**src/rtl/adc_seq_responder.sv**
```systemverilog
// Device-side model of the ADC sequencer: CSR decode, fixed channel sequence,
// and a one-beat-per-slot response stream fed from an external sample port.
module adc_seq_responder #(
  parameter int unsigned            NUM_SLOTS    = 2,
  parameter logic [5*NUM_SLOTS-1:0] CH_LIST      = {5'd1, 5'd17},
  parameter int unsigned            CONV_CYCLES  = 4,
  parameter int unsigned            RECAL_CYCLES = 16
) (
  input  logic        clk,
  input  logic        rst,
  input  logic        sequencer_csr_address,
  input  logic        sequencer_csr_read,
  input  logic        sequencer_csr_write,
  input  logic [31:0] sequencer_csr_writedata,
  output logic [31:0] sequencer_csr_readdata,
  output logic [4:0]  sample_ch,
  input  logic [11:0] sample_data,
  output logic        response_valid,
  output logic [4:0]  response_channel,
  output logic [11:0] response_data,
  output logic        response_startofpacket,
  output logic        response_endofpacket
);

  localparam int unsigned SW   = (NUM_SLOTS > 1) ? $clog2(NUM_SLOTS) : 1;
  localparam int unsigned MAXC = (CONV_CYCLES > RECAL_CYCLES) ? CONV_CYCLES : RECAL_CYCLES;
  localparam int unsigned CW   = ($clog2(MAXC) < 1) ? 1 : $clog2(MAXC);

  typedef enum logic [1:0] {IDLE, CONV, EMIT, RECAL} state_t;
  typedef enum logic [2:0] {
    MODE_CONT   = 3'b000,
    MODE_SINGLE = 3'b001,
    MODE_RECAL  = 3'b111
  } mode_t;

  state_t          state;
  logic            ctrl_run;
  logic [2:0]      ctrl_mode;
  logic [SW-1:0]   slot;
  logic [CW-1:0]   cnt;
  logic [11:0]     data_cap;

  logic            ctrl_wr;
  logic [2:0]      wr_mode;
  logic            mode_ok;
  logic            last_slot;
  logic            unused_wd;

  assign ctrl_wr   = sequencer_csr_write && !sequencer_csr_address;
  assign wr_mode   = sequencer_csr_writedata[3:1];
  assign mode_ok   = (wr_mode == MODE_CONT) || (wr_mode == MODE_SINGLE) || (wr_mode == MODE_RECAL);
  assign last_slot = (slot == SW'(NUM_SLOTS - 1));
  assign unused_wd = ^sequencer_csr_writedata[31:4];

  function automatic logic [4:0] ch_of(input logic [SW-1:0] s);
    logic [4:0] ch;
    ch = '0;
    for (int unsigned i = 0; i < NUM_SLOTS; i++) begin
      if (s == SW'(i)) ch = CH_LIST[5*i +: 5];
    end
    return ch;
  endfunction

  always_ff @(posedge clk or negedge rst) begin
    if (!rst) begin
      state                  <= IDLE;
      ctrl_run               <= 1'b0;
      ctrl_mode              <= '0;
      slot                   <= '0;
      cnt                    <= '0;
      data_cap               <= '0;
      sample_ch              <= '0;
      sequencer_csr_readdata <= '0;
      response_valid         <= 1'b0;
      response_channel       <= '0;
      response_data          <= '0;
      response_startofpacket <= 1'b0;
      response_endofpacket   <= 1'b0;
    end else begin
      response_valid <= 1'b0;

      // Nonblocking update means a read coinciding with a write sees the old value.
      if (sequencer_csr_read) begin
        if (sequencer_csr_address)
          sequencer_csr_readdata <= {31'b0, (state != IDLE)};
        else
          sequencer_csr_readdata <= {28'b0, ctrl_mode, ctrl_run};
      end

      // While busy only continuous mode honours RUN; later case branches may override.
      if (ctrl_wr && (state != IDLE) && (ctrl_mode == MODE_CONT))
        ctrl_run <= sequencer_csr_writedata[0];

      case (state)
        IDLE: begin
          if (ctrl_wr) begin
            ctrl_mode <= wr_mode;
            ctrl_run  <= sequencer_csr_writedata[0] & mode_ok;
            if (sequencer_csr_writedata[0] && mode_ok) begin
              slot <= '0;
              cnt  <= '0;
              if (wr_mode == MODE_RECAL) begin
                state <= RECAL;
              end else begin
                state     <= CONV;
                sample_ch <= ch_of('0);
              end
            end
          end
        end
        CONV: begin
          if (cnt == CW'(CONV_CYCLES - 1)) begin
            cnt      <= '0;
            data_cap <= sample_data;
            state    <= EMIT;
          end else begin
            cnt <= cnt + 1'b1;
          end
        end
        EMIT: begin
          response_valid         <= 1'b1;
          response_channel       <= sample_ch;
          response_data          <= data_cap;
          response_startofpacket <= (slot == '0);
          response_endofpacket   <= last_slot;
          if (!last_slot) begin
            slot      <= slot + 1'b1;
            sample_ch <= ch_of(slot + 1'b1);
            state     <= CONV;
          end else if ((ctrl_mode == MODE_CONT) && ctrl_run) begin
            slot      <= '0;
            sample_ch <= ch_of('0);
            state     <= CONV;
          end else begin
            ctrl_run <= 1'b0;
            state    <= IDLE;
          end
        end
        RECAL: begin
          if (cnt == CW'(RECAL_CYCLES - 1)) begin
            cnt      <= '0;
            ctrl_run <= 1'b0;
            state    <= IDLE;
          end else begin
            cnt <= cnt + 1'b1;
          end
        end
        default: state <= IDLE;
      endcase
    end
  end

endmodule

```
**config.mk**
```make
export PLATFORM = asap7
export DESIGN_NAME = adc_seq_responder
export DESIGN_NICKNAME = d
export VERILOG_FILES = /design/src/rtl/adc_seq_responder.sv
export SDC_FILE = /design/constraint.sdc
export NUM_CORES = 1
export LEC_CHECK = 0
export BUFFER_PORTS_ARGS = -buffer_cell BUFx3_ASAP7_75t_R
export CAP_MARGIN = 20
export CORE_UTILIZATION = 44
export CORNER = TC
export DETAILED_ROUTE_END_ITERATION = 10
export HOLD_SLACK_MARGIN = 3.0
export PLACE_DENSITY = 0.83
export SYNTH_ARGS = -nofsm -noshare
export SYNTH_HDL_FRONTEND = slang
export SYNTH_SLANG_ARGS = --single-unit
```
**constraint.sdc**
```tcl
# times in ps, capacitances in fF
create_clock -name clk -period 690 [get_ports clk]
set_clock_uncertainty 15 [all_clocks]
set_input_delay 0 -clock clk [delete_from_list [all_inputs] [get_ports clk]]
set_output_delay 0 -clock clk [all_outputs]
set_load 0.5 [all_outputs]
```
== Word-level counts from Yosys, hierarchy flattened ==
Index checks and enable logic that the tools add are counted.
Word-level totals
  register bits: 80
  bits in latches: 0
  RAM bits: 0
  memory bits (read-only): 0
  bits of input ports: 49
  word-level logic and storage cells: 83
  memories: 0
Operators by class
  add/subtract/negate cells: 2
  $mul: 0
  div/mod/pow operators: 0
  $lt $le $gt $ge: 0
  equality and inequality tests: 13
  shift-type cells: 0
  muxes and demuxes: 33
  bitwise gates (word level): 2
  reductions and logical operators: 20
Operator list (count)
  2-to-1 mux 5 bit: 6
  2-to-1 mux 4 bit: 5
  2-to-1 mux 1 bit: 12
  one-hot mux 4 bit (3 select lines): 1
  2-to-1 mux 2 bit: 5
  inequality test 2 bit, second input constant: 5
  one-hot mux 5 bit (2 select lines): 1
  one-hot mux 2 bit (4 select lines): 1
  zero test 3 bit: 2
  AND reduction 3 bit: 2
  logical AND 1 bit: 5
  AND reduction 5 bit: 1
  adder 4 x 1 -> 4 bit, second input constant: 1
  == test 2 bit, second input constant: 2
  == test 4 x 2 -> 1 bit, second input constant: 1
  == test 4 bit, second input constant: 1
  AND reduction 2 bit: 2
  AND reduction 4 bit: 1
  nonzero test 2 bit: 2
  == test 3 x 1 -> 1 bit, second input constant: 1
  == test 3 bit, second input constant: 1
  inequality test 3 bit, second input constant: 1
  one-hot mux 1 bit (3 select lines): 1
  nonzero test 3 bit: 1
  8 further kinds: 9

== Logic depth before layout (Yosys ltp) ==
Gate-level depths: netlist of the first run.
  depth in word-level cells: 8
  depth in mapped cells: 6
  gate-level depth less buffers: 4

== Least setup slack after synthesis of the first run ==
Ideal clock, no wire load.
  path kind: register to register
  start: register cnt[3]
  end: register data_cap[0]
  setup time: 18.8 ps
  data arrival time: 211.2 ps
  data required time: 656.2 ps
  path slack: 445.0 ps
  stages on the path, launching flop included: 7
  path buffers: 2
  path through: DFFASRHQNx1 NAND2x1 OR5x1 BUFx6f BUFx12f NAND2x1 OA21x2
On the way
  word-level cells in the longest chain between the ends: 2
RTL lines
  start: declaration: line 40  | logic [CW-1:0] cnt;
  start signal: assignment: line 117  | cnt <= cnt + 1'b1;
  start signal: assignment: line 145  | cnt <= cnt + 1'b1;
  == test 4 x 2 -> 1 bit: line 112  | if (cnt == CW'(CONV_CYCLES - 1)) begin
  AND reduction 2 bit (no source line)
  end signal: assignment: line 114  | data_cap <= sample_data;
  end: declaration: line 41  | logic [11:0] data_cap;
Every way passes these cells.
A chain may end at the register's enable or synchronous reset.

== Worst setup path after layout of the first run ==
  start: register state[1]
  end: register data_cap[4]
On the way
  word-level cells in the longest chain between the ends: 2
RTL lines
  start: declaration: line 36  | state_t state;
  start signal: assignment: line 66  | state <= IDLE;
  start signal: assignment: line 103  | state <= RECAL;
  start signal: assignment: line 105  | state <= CONV;
  == test 2 x 1 -> 1 bit: line 94  | case (state)
  AND reduction 2 bit (no source line)
Every way passes these cells.

==> run_results.csv, run 1 <==
group,metric,value,unit
critical_path,path_class,"reg -> reg",
global_routing,grt.total_usage,7.05,%
synthesis,synth_common_cells,"46 x DFFASRHQNx1, 37 x BUFx2, 31 x INVx1, 31 x OA21x2, 30 x NAND2x1",
critical_path,cp_slowest_cell,"OR5x1",
synthesis,yosys_warnings,1,
critical_path,crit_path_frequent_cell,"NAND2x1",
cts,cts_made_buffers,5,
synthesis,syn_area_per_cell,0.142,um^2
pwr,powerDensity,7920,nW/um^2
detailed_routing,remaining_drc_errors,0,
sta,max_slew_margin,31.3,%
critical_path,arrival,397,ps
pwr,p_leak,31.2,nW
final_layout,drive_above_1_share,42.4,%
cts,cts.sinks,46,
floorplan,io_pins,106,
final_layout,syn2layout_area_growth,34.1,%
final_layout,final_nets,458,
critical_path,cp_num_buf_inv,1,
synthesis,synth_area_leader_cell,"DFFASRHQNx1",
sta,min_period,369,ps
sta,hold_violations,0,
detailed_routing,wl_m3,325,um
critical_path,critPathMaxStageDelay,130,ps
critical_path,crit_family,"simple AND/OR/NAND/NOR gates",
placement,dpl_worst_slack,336,ps
final_layout,fill_cells,414,
synthesis,synth.distinct_cells,32,
sta,setup_slack,321,ps
floorplan,rows,32,
detailed_routing,drt-pass1-iter-count,4,
pwr,p_total,0.000369,W
floorplan,core_area,76.5,um^2
detailed_routing,vias_per_cell,5.41,
synthesis,synth.most_common_cell,"DFFASRHQNx1",
floorplan,fp.dieH,10.9,um
flow_run,maxCapViolCount,0,
cts,h-tree-depth,2,
detailed_routing,vias,2565,
placement,hpwlAfterDp,425,um
synthesis,syn_area,34.7,um^2
critical_path,crit_fanout,25,
cts,ctsResizeCount,0,
critical_path,endpoint_kind,"flip-flop",
global_routing,grt_pass1_vias,2599,
synthesis,seq_area_frac_synth,50.2,%
cts,clock_latency,57,ps
detailed_routing,m4_length,61,um
synthesis,ys_async_sr_fraction,100,%
synthesis,syn_inst,245,
detailed_routing,first_iter_violations,65,
global_routing,grt_pass1_wl,1110,um
global_routing,grt-ovfl-total,0,
synthesis,yosys-top-cells-area,"DFFASRHQNx1 50%, OA21x2 9.1%, BUFx2 7.8%",
placement,port_buffers,43,
floorplan,start_util,45.4,%
sta,rsz0062_at_grt,"no",
cts,cts_buffer_depth,2,
sta,setup_viol,0,
sta,timing.final.crit_share,53.5,%
detailed_routing,drt-total-wl,645,um
detailed_routing,highest_layer,"M5",
pwr,max-vdd-ir-drop,0.00177,V
sta,worstMarginPinSlew,220,ps
synthesis,yosys_most_used_dff,"DFFASRHQNx1",
sta,drv_slew,0,
floorplan,die_x,10.9,um
detailed_routing,routedLengthm2,219,um
detailed_routing,final_antenna_net_count,0,
floorplan,die-area,118,um^2
cts,clkTransAtPathRegs,39,ps
cts,tritoncts,"done",
detailed_routing,wire_per_inst,1.36,um
placement,gp_congestion,0.515,
sta,tns,0,ps
synthesis,yosysTopAreaCellShare,50.2,%
final_layout,n_antenna_cell,0,
outcome,run_status,"finished, final reports clean",
critical_path,cp_cell_sequence,"NAND2x1, OR5x1, NAND2x1, OA21x2, BUFx2",
global_routing,grt_max_degree,47,
sta,max_freq,2.71,GHz
cts,clockRootBuffer,"BUFx2",
critical_path,crit_required,718,ps
critical_path,start_kind,"flip-flop",
synthesis,ys_ff_latch,46,
worst_hold_path,min_path_type,"in -> reg",
==> through the flow <==
step | area (um^2) | hold WS (ps) | std cells | utilization [%]
finish | 46.5 | 4.74 | 474 | 60.8
global route | 46.5 | 3.01 | 474 | 60.8
CTS | 46.5 | 3.09 | 474 | 60.8
detailed placement | 39.9 | 2.97 | 385 | 52.1
global placement | 39.9 | 2.45 | 385 | 52.1
floorplan | 38.1 | -36.2 | 323 | -
==> cell usage in the layout (no fill, tap or decap) <==
master       synthesis  layout
BUFx2               37      87
DFFASRHQNx1         46      46
TIEHIx1              1      46
BUFx3                2      43
TIELOx1              1      34
INVx1               31      31
OA21x2              31      31
NAND2x1             30      30
OR3x1               12      12
AO21x1               8       8
NOR2x1               5       5
AND3x1               5       5
OAI21x1              5       5
OA211x2              3       3
AND2x2               2       2
OR2x2                2       2
NAND3x1              2       2
OR4x1                2       2
AOI21x1              2       2
AO22x1               2       2
AND2x4               1       1
INVx2                1       1
AO32x1               1       1
AO33x2               1       1
OR5x1                1       1
AND5x1               1       1
AND4x1               1       1
AO221x1              1       1
XOR2x2               1       1
AOI22x1              1       1
BUFx10               0       1
INVx5                0       1
==> layer usage <==
metal | up-vias | track usage (%)
M3 | 166 | 14.9
M4 | 51 | 2.61
M7 | - | 0
M5 | 0 | 3.19
M1 | 1002 | -
M6 | 0 | 0
M2 | 1346 | 13.7
==> power by group <==
group          internal [W]  total (W)  switching, W
Combinational      0.000100   0.000166     0.0000656
Sequential         0.000130   0.000161     0.0000316
Clock             0.0000158  0.0000415     0.0000257
==> timing repair <==
action                                 in CTS  in global routing
hold buffers                               81                  0
setup buffers                               0                  0
endpoints found under the hold margin      75                  0
==> worst reg2reg max path, stage by stage, from the launching register on <==
cell,delay [ps]
DFFASRHQNx1,102
NAND2x1,22
OR5x1,130
NAND2x1,42
OA21x2,27
BUFx2,19
==> layout make-up <==
cell class              count  area [um^2]  area share, %
repair buffers            124         9.67           20.8
well taps                  64         1.87           4.01
inverters                  32         1.41           3.04
flip-flops and latches     46         17.4           37.5
clock buffers               7        0.642           1.38
clock inverters             1        0.102          0.219
multi-input cells         120         11.9           25.6
tie cells                  80         3.50           7.52
==> logic make-up (layout without fill, tap and decap cells) <==
group / after synthesis / in the layout / synth area share [%]
xor gates and xnor gates: 1 / 1 / 0.462
AOI/OAI and AO/OA: 55 / 55 / 16.8
buffers and inverters: 77 / 164 / 15.2
DFF: 46 / 46 / 50.2
other: 2 / 80 / 0.252
and+or+nand+nor: 64 / 64 / 17.0
==> final timing paths <==
path                                           from                        to  slack [ps]  cells after the start
max                            state[1]$_DFFE_PN0P_   data_cap[4]$_DFFE_PN0P_         321                      5
min                             sequencer_csr_write  sample_ch[0]$_DFFE_PN0P_           5                      6
max reg2reg                    state[1]$_DFFE_PN0P_   data_cap[4]$_DFFE_PN0P_         321                      5
min reg2reg                sample_ch[0]$_DFFE_PN0P_  sample_ch[0]$_DFFE_PN0P_          39                      1
max in group asynchronous                       rst        cnt[3]$_DFFE_PN0P_         608                      4
min in group asynchronous                       rst  data_cap[11]$_DFFE_PN0P_           6                      4
==> flip-flops by register name, indices dropped and copies added (netlist names) <==
name                    cells
sequencer_csr_readdata      4
data_cap                   12
ctrl_mode                   3
response_data              12
ctrl_run                    1
sample_ch                   2
response_channel            2
response_valid              1
cnt                         4
state                       2
response_endofpacket        1
last_slot                   1
response_startofpacket      1
No activity file was read; power rests on OpenSTA's default activity.
==> run 2, diff against run 1 <==
--- a/config.mk
+++ b/config.mk
@@ -11,7 +11,7 @@
 export CORNER = TC
 export DETAILED_ROUTE_END_ITERATION = 10
 export HOLD_SLACK_MARGIN = 3.0
-export PLACE_DENSITY = 0.83
+export PLACE_DENSITY = 0.86
 export SYNTH_ARGS = -nofsm -noshare
 export SYNTH_HDL_FRONTEND = slang
 export SYNTH_SLANG_ARGS = --single-unit
==> constraint.sdc (replaced) <==
# times in ps, capacitances in fF
create_clock -name clk -period 330 [get_ports clk]
set_clock_uncertainty 15 [all_clocks]
set_input_delay 0 -clock clk [delete_from_list [all_inputs] [get_ports clk]]
set_output_delay 0 -clock clk [all_outputs]
set_load 0.5 [all_outputs]
==> run 2 against run 1 <==
  * Count of clock-buffer cells in the layout unchanged
  * Utilization is 0.61 points higher
  * Die area stayed put
  * Sequential share of layout area decreased by 0.37 points
  * Hold slack improved by 3.2 ps
  * Worst setup slack got worse by 290 ps
  * Register-to-register slack worse by 290 ps
  * Non-clock buffer count increased by 5
  * Flip-flop and latch count unchanged
  * Largest power group unchanged
  * Sequential power up 110%
  * Via count grew 2.3%
==> run_results.csv, run 2 (synthesis gave the netlist of run 1 again) <==
group,metric,value,unit
critical_path,path_class,"reg -> reg",
detailed_routing,vias_per_cell,5.48,
critical_path,r2r-start,"state[0]$_DFFE_PN0P_",
critical_path,cp_cell_sequence,"OR5x1, BUFx3, NAND2x1, OA21x2, BUFx2",
floorplan,core_area,76.5,um^2
pwr,p_leak,32.1,nW
sta,max_slew_margin,39.2,%
detailed_routing,drt-pass1-iter-count,3,
sta,rsz0062_at_grt,"no",
critical_path,startpoint,"state[0]$_DFFE_PN0P_",
floorplan,io_pins,106,
pwr,powerDensity,16600,nW/um^2
detailed_routing,vias,2625,
placement,gp_congestion,0.513,
floorplan,die-area,118,um^2
flow_run,maxCapViolCount,0,
critical_path,crit_required,358,ps
final_layout,drive_above_1_share,43.1,%
placement,port_buffers,43,
sta,tns,0,ps
floorplan,die_x,10.9,um
cts,cts_buffer_depth,2,
worst_hold_path,min-delay-start,"sample_data[1]",
detailed_routing,drt-total-wl,694,um
outcome,run_status,"finished, final reports clean",
detailed_routing,m4_length,55,um
floorplan,start_util,45.4,%
sta,holdWs,7.94,ps
global_routing,grt.total_usage,7.45,%
cts,tritoncts,"done",
cts,ctsResizeCount,0,
pwr,max-vdd-ir-drop,0.00450,V
cts,cts.sinks,46,
final_layout,multi_input_area,11.9,um^2
cts,clock_latency,56,ps
detailed_routing,final_antenna_net_count,0,
final_layout,reg_top3,"data_cap: 12 flops, response_data: 12 flops",
sta,max_freq,3.31,GHz
sta,worstMarginPinSlew,195,ps
floorplan,fp.dieH,10.9,um
final_layout,final_core_util,61.4,%
placement,hpwlAfterDp,434,um
critical_path,cp_slowest_cell,"DFFASRHQNx1",
critical_path,arrival,330,ps
critical_path,critPathMaxStageDelay,103,ps
floorplan,rows,32,
worst_hold_path,min_path_type,"in -> reg",
final_layout,fill_cells,400,
final_layout,syn2layout_area_growth,35.4,%
global_routing,grt_pass1_vias,2591,
cts,cts_hold_buf,82,
critical_path,crit_fanout,24,
final_layout,n_antenna_cell,0,
detailed_routing,routedLengthm2,235,um
cts,cts_made_buffers,5,
sta,drv_slew,0,
detailed_routing,wl_m3,362,um
final_layout,final_common_cell,"BUFx2",
cts,clkTransAtPathRegs,45,ps
final_layout,fin_cells,479,
critical_path,endpoint_kind,"flip-flop",
placement,place_inst,388,
global_routing,grt_max_degree,47,
cts,cts_setup_buffers,0,
final_layout,seqCellArea,17.4,um^2
detailed_routing,first_iter_violations,55,
cts,h-tree-depth,2,
critical_path,start_kind,"flip-flop",
sta,setup_viol,0,
cts,clockRootBuffer,"BUFx2",
sta,min_period,302,ps
detailed_routing,remaining_drc_errors,0,
sta,timing.final.crit_share,91.6,%
detailed_routing,wire_per_inst,1.45,um
final_layout,final_cell_mix,"89 x BUFx2, 46 x DFFASRHQNx1, 46 x TIEHIx1, 45 x BUFx3, 34 x TIELOx1",
sta,hold_violations,0,
global_routing,grt_pass1_wl,1160,um
global_routing,grt-ovfl-total,0,
final_layout,final_nets,463,
## run 2: cell count changes in the layout (fill, tap and decap cells not counted)
cell | previous run | this run
BUFx2 | 87 | 89
BUFx3 | 43 | 45
BUFx6f | 0 | 1
## run 2: routing by layer
metal  GRT usage [%]  up-vias  part of all wire, %
M5              3.44        0                  5.8
M3              16.0      170                   52
M2              14.7     1393                   34
M7                 0        -                    0
M4              2.21       50                  7.9
M1                 -     1012                    -
M6                 0        0                    0
## run 2: worst paths after layout
check                      slack, ps  depth (start not counted)                               endpoint
hold / removal                     8                          6                data_cap[1]$_DFFE_PN0P_
setup / recovery                  28                          5                data_cap[2]$_DFFE_PN0P_
min in group asynchronous          8                          4           response_data[4]$_DFFE_PN0P_
setup reg to reg                  28                          5                data_cap[2]$_DFFE_PN0P_
hold reg to reg                   40                          1               sample_ch[0]$_DFFE_PN0P_
max in group asynchronous        251                          4  sequencer_csr_readdata[3]$_DFFE_PN0P_
## run 2: power by group
group	total [W]	internal, W	switching, W
logic	0.000360	0.000214	0.000146
registers	0.000334	0.000271	0.0000631
clock network	0.0000872	0.0000331	0.0000541
## run 2: metrics by stage
stage	total power (W)	setup WS, ps	area, um^2
5_1_grt	0.000810	20.7	47.0
2_1_floorplan	0.000588	85.0	38.1
6_report	0.000782	27.9	47.0
3_3_place_gp	0.000639	54.8	40.2
4_1_cts	0.000777	29.0	46.9
3_5_place_dp	0.000645	52.4	40.2
## run 2: area by class of cell
class	count	area share [%]
multi-input combinational	120	25.3
tap	64	3.97
tie	80	7.44
timing repair buffer	129	21.6
inverter	32	3.01
clock inverter	1	0.217
sequential	46	37.1
clock buffer	7	1.36
## run 2: worst max-delay path: cells and delay by family, from the launching register on
| kind | cells | cell delay [ps] |
|---|---|---|
| AND/OR/NAND/NOR | 2 | 80 |
| buffers and inverters | 2 | 62 |
| flip-flops | 1 | 103 |
| AO/OA/AOI/OAI | 1 | 24 |
==> run 3, diff against run 2 <==
--- a/config.mk
+++ b/config.mk
@@ -7,10 +7,13 @@
 export LEC_CHECK = 0
 export BUFFER_PORTS_ARGS = -buffer_cell BUFx3_ASAP7_75t_R
 export CAP_MARGIN = 20
+export CORE_ASPECT_RATIO = 1.2
+export CORE_MARGIN = 1
 export CORE_UTILIZATION = 44
 export CORNER = TC
 export DETAILED_ROUTE_END_ITERATION = 10
 export HOLD_SLACK_MARGIN = 3.0
+export MAX_ROUTING_LAYER = M5
 export PLACE_DENSITY = 0.86
 export SYNTH_ARGS = -nofsm -noshare
 export SYNTH_HDL_FRONTEND = slang
==> run 3 against run 2 <==
  * Global-route usage up 2.1 points
  * Cell area down 0.22%
  * Non-clock buffer count down 1
  * Combinational power about the same
  * Sequential power about the same
  * Power down 1.9%
  * Hold slack worse by 4.3 ps
  * Critical path depth unchanged
  * Count of clock-buffer cells in the layout unchanged
  * Largest cell class unchanged
  * Largest power group unchanged
==> run_results.csv, run 3 (synthesis gave the netlist of run 1 again) <==
group,metric,value,unit
outcome,run_status,"finished, final reports clean",
sta,worstMarginPinSlew,195,ps
critical_path,cp_cell_sequence,"OR5x1, BUFx3, NAND2x1, OA21x2, BUFx2",
pwr,p_leak,31.8,nW
detailed_routing,vias,2605,
sta,setup_viol,0,
critical_path,crit_fanout,16,
floorplan,io_pins,106,
floorplan,rows,35,
placement,placed_cell_area,40.6,um^2
global_routing,grt-ovfl-total,0,
critical_path,crit_family,"flip-flops",
placement,gp_congestion,0.532,
detailed_routing,wire_per_inst,1.41,um
detailed_routing,vias_per_cell,5.39,
critical_path,start_kind,"flip-flop",
floorplan,start_util,45.7,%
final_layout,syn2layout_area_growth,35.1,%
critical_path,cp_num_buf_inv,2,
pwr,power_frac_comb,47.1,%
final_layout,fin_cells,483,
sta,rsz0062_at_grt,"no",
critical_path,arrival,319,ps
global_routing,grt_max_degree,47,
cts,ctsResizeCount,0,
final_layout,reg_top3,"data_cap: 12 flops, response_data: 12 flops",
final_layout,n_antenna_cell,0,
pwr,internal-power,0.000509,W
pwr,p_seq_share,43.9,%
detailed_routing,drt-total-wl,680,um
floorplan,die-area,119,um^2
placement,port_buffers,43,
sta,tns,0,ps
critical_path,endpoint_kind,"flip-flop",
cts,cts_made_buffers,5,
cts,cts_buffer_depth,2,
cts,cts.sinks,46,
cts,cts_setup_buffers,0,
sta,drv_slew,0,
cts,tritoncts,"done",
floorplan,die_x,10.1,um
final_layout,design_area,46.9,um^2
sta,max_freq,3.39,GHz
pwr,sw_frac_of_total,33.6,%
critical_path,crit_required,354,ps
final_layout,final_cell_mix,"87 x BUFx2, 47 x BUFx3, 46 x DFFASRHQNx1, 46 x TIEHIx1, 34 x TIELOx1",
detailed_routing,first_iter_violations,51,
sta,timing.final.crit_share,89.3,%
pwr,powerDensity,16300,nW/um^2
sta,setup_slack,35.3,ps
critical_path,critPathMaxStageDelay,103,ps
detailed_routing,final_antenna_net_count,0,
cts,clockRootBuffer,"BUFx2",
critical_path,path_class,"reg -> reg",
cts,h-tree-depth,2,
cts,clkTransAtPathRegs,38,ps
sta,max_slew_margin,39.1,%
sta,hold_violations,0,
placement,place_inst,396,
floorplan,fp.dieH,11.7,um
pwr,max-vdd-ir-drop,0.00407,V
detailed_routing,remaining_drc_errors,0,
final_layout,final_common_cell,"BUFx2",
global_routing,grt_pass1_wl,1130,um
critical_path,cp_slowest_cell,"DFFASRHQNx1",
worst_hold_path,min_path_type,"in -> reg",
final_layout,drive_above_1_share,42.9,%
sta,min_period,295,ps
detailed_routing,drt-pass1-iter-count,4,
global_routing,grt_pass1_vias,2615,
global_routing,grt.total_usage,9.53,%
placement,dpl_worst_slack,59.1,ps
placement,hpwlAfterDp,446,um
pwr,p_switching,0.000257,W
cts,clock_latency,55,ps
final_layout,final_nets,462,
pwr,p_clk_share,9.1,%
floorplan,core_area,76.0,um^2
flow_run,maxCapViolCount,0,
run 3: per-stage QoR:
step / utilization [%] / power (W) / hold slack, ps
after floorplan: - / 0.000588 / -36.2
after global placement: 53.3 / 0.000642 / 2.65
after CTS: 61.7 / 0.000764 / 3.02
after global routing: 61.7 / 0.000795 / 3.12
after detailed placement: 53.3 / 0.000648 / 2.88
final: 61.7 / 0.000767 / 3.60
run 3: worst paths after layout:
| kind | from | endpoint | slack, ps | depth (start not counted) |
|---|---|---|---|---|
| setup / recovery | state[0]$_DFFE_PN0P_ | data_cap[7]$_DFFE_PN0P_ | 35 | 5 |
| hold / removal | sequencer_csr_writedata[0] | last_slot$_DFFE_PN0P_ | 4 | 5 |
| max in group asynchronous | rst | state[1]$_DFFE_PN0P_ | 249 | 4 |
| setup reg to reg | state[0]$_DFFE_PN0P_ | data_cap[7]$_DFFE_PN0P_ | 35 | 5 |
| min in group asynchronous | rst | data_cap[4]$_DFFE_PN0P_ | 8 | 4 |
| hold reg to reg | sample_ch[0]$_DFFE_PN0P_ | sample_ch[0]$_DFFE_PN0P_ | 40 | 1 |
run 3: repair_timing:
action                                  in CTS  in global routing
hold endpoints to repair                    75                  0
hold buffers                                80                  0
endpoints found under the setup margin       0                  0
run 3: tightest hold or removal path, stage by stage:
cell and delay (ps):
BUFx2 13, BUFx3 16, BUFx2 21, NAND3x1 9, OA211x2 33
run 3: area by class of cell:
class | instances | area, um^2
well taps | 70 | 2.04
clock buffers | 7 | 0.510
tie cells | 80 | 3.50
fillers | 376 | 29.1
inverters | 32 | 1.41
flip-flops and latches | 46 | 17.4
multi-input cells | 120 | 11.9
repair buffers | 128 | 10.1
run 3: power groups by stage:
stage           clock, W  combinational, W  sequential (W)
2_1_floorplan          0          0.000262        0.000326
3_3_place_gp           0          0.000302        0.000340
3_5_place_dp           0          0.000307        0.000341
4_1_cts        0.0000708          0.000358        0.000335
5_1_grt        0.0000756          0.000379        0.000341
6_report       0.0000695          0.000361        0.000336
run 3: routing by layer:
metal  global-route usage, %  wire [um]
M4                      2.45         69
M2                      14.3        228
M5                      3.45         42
M7                         -          0
M3                      15.5        339
M6                         -          0
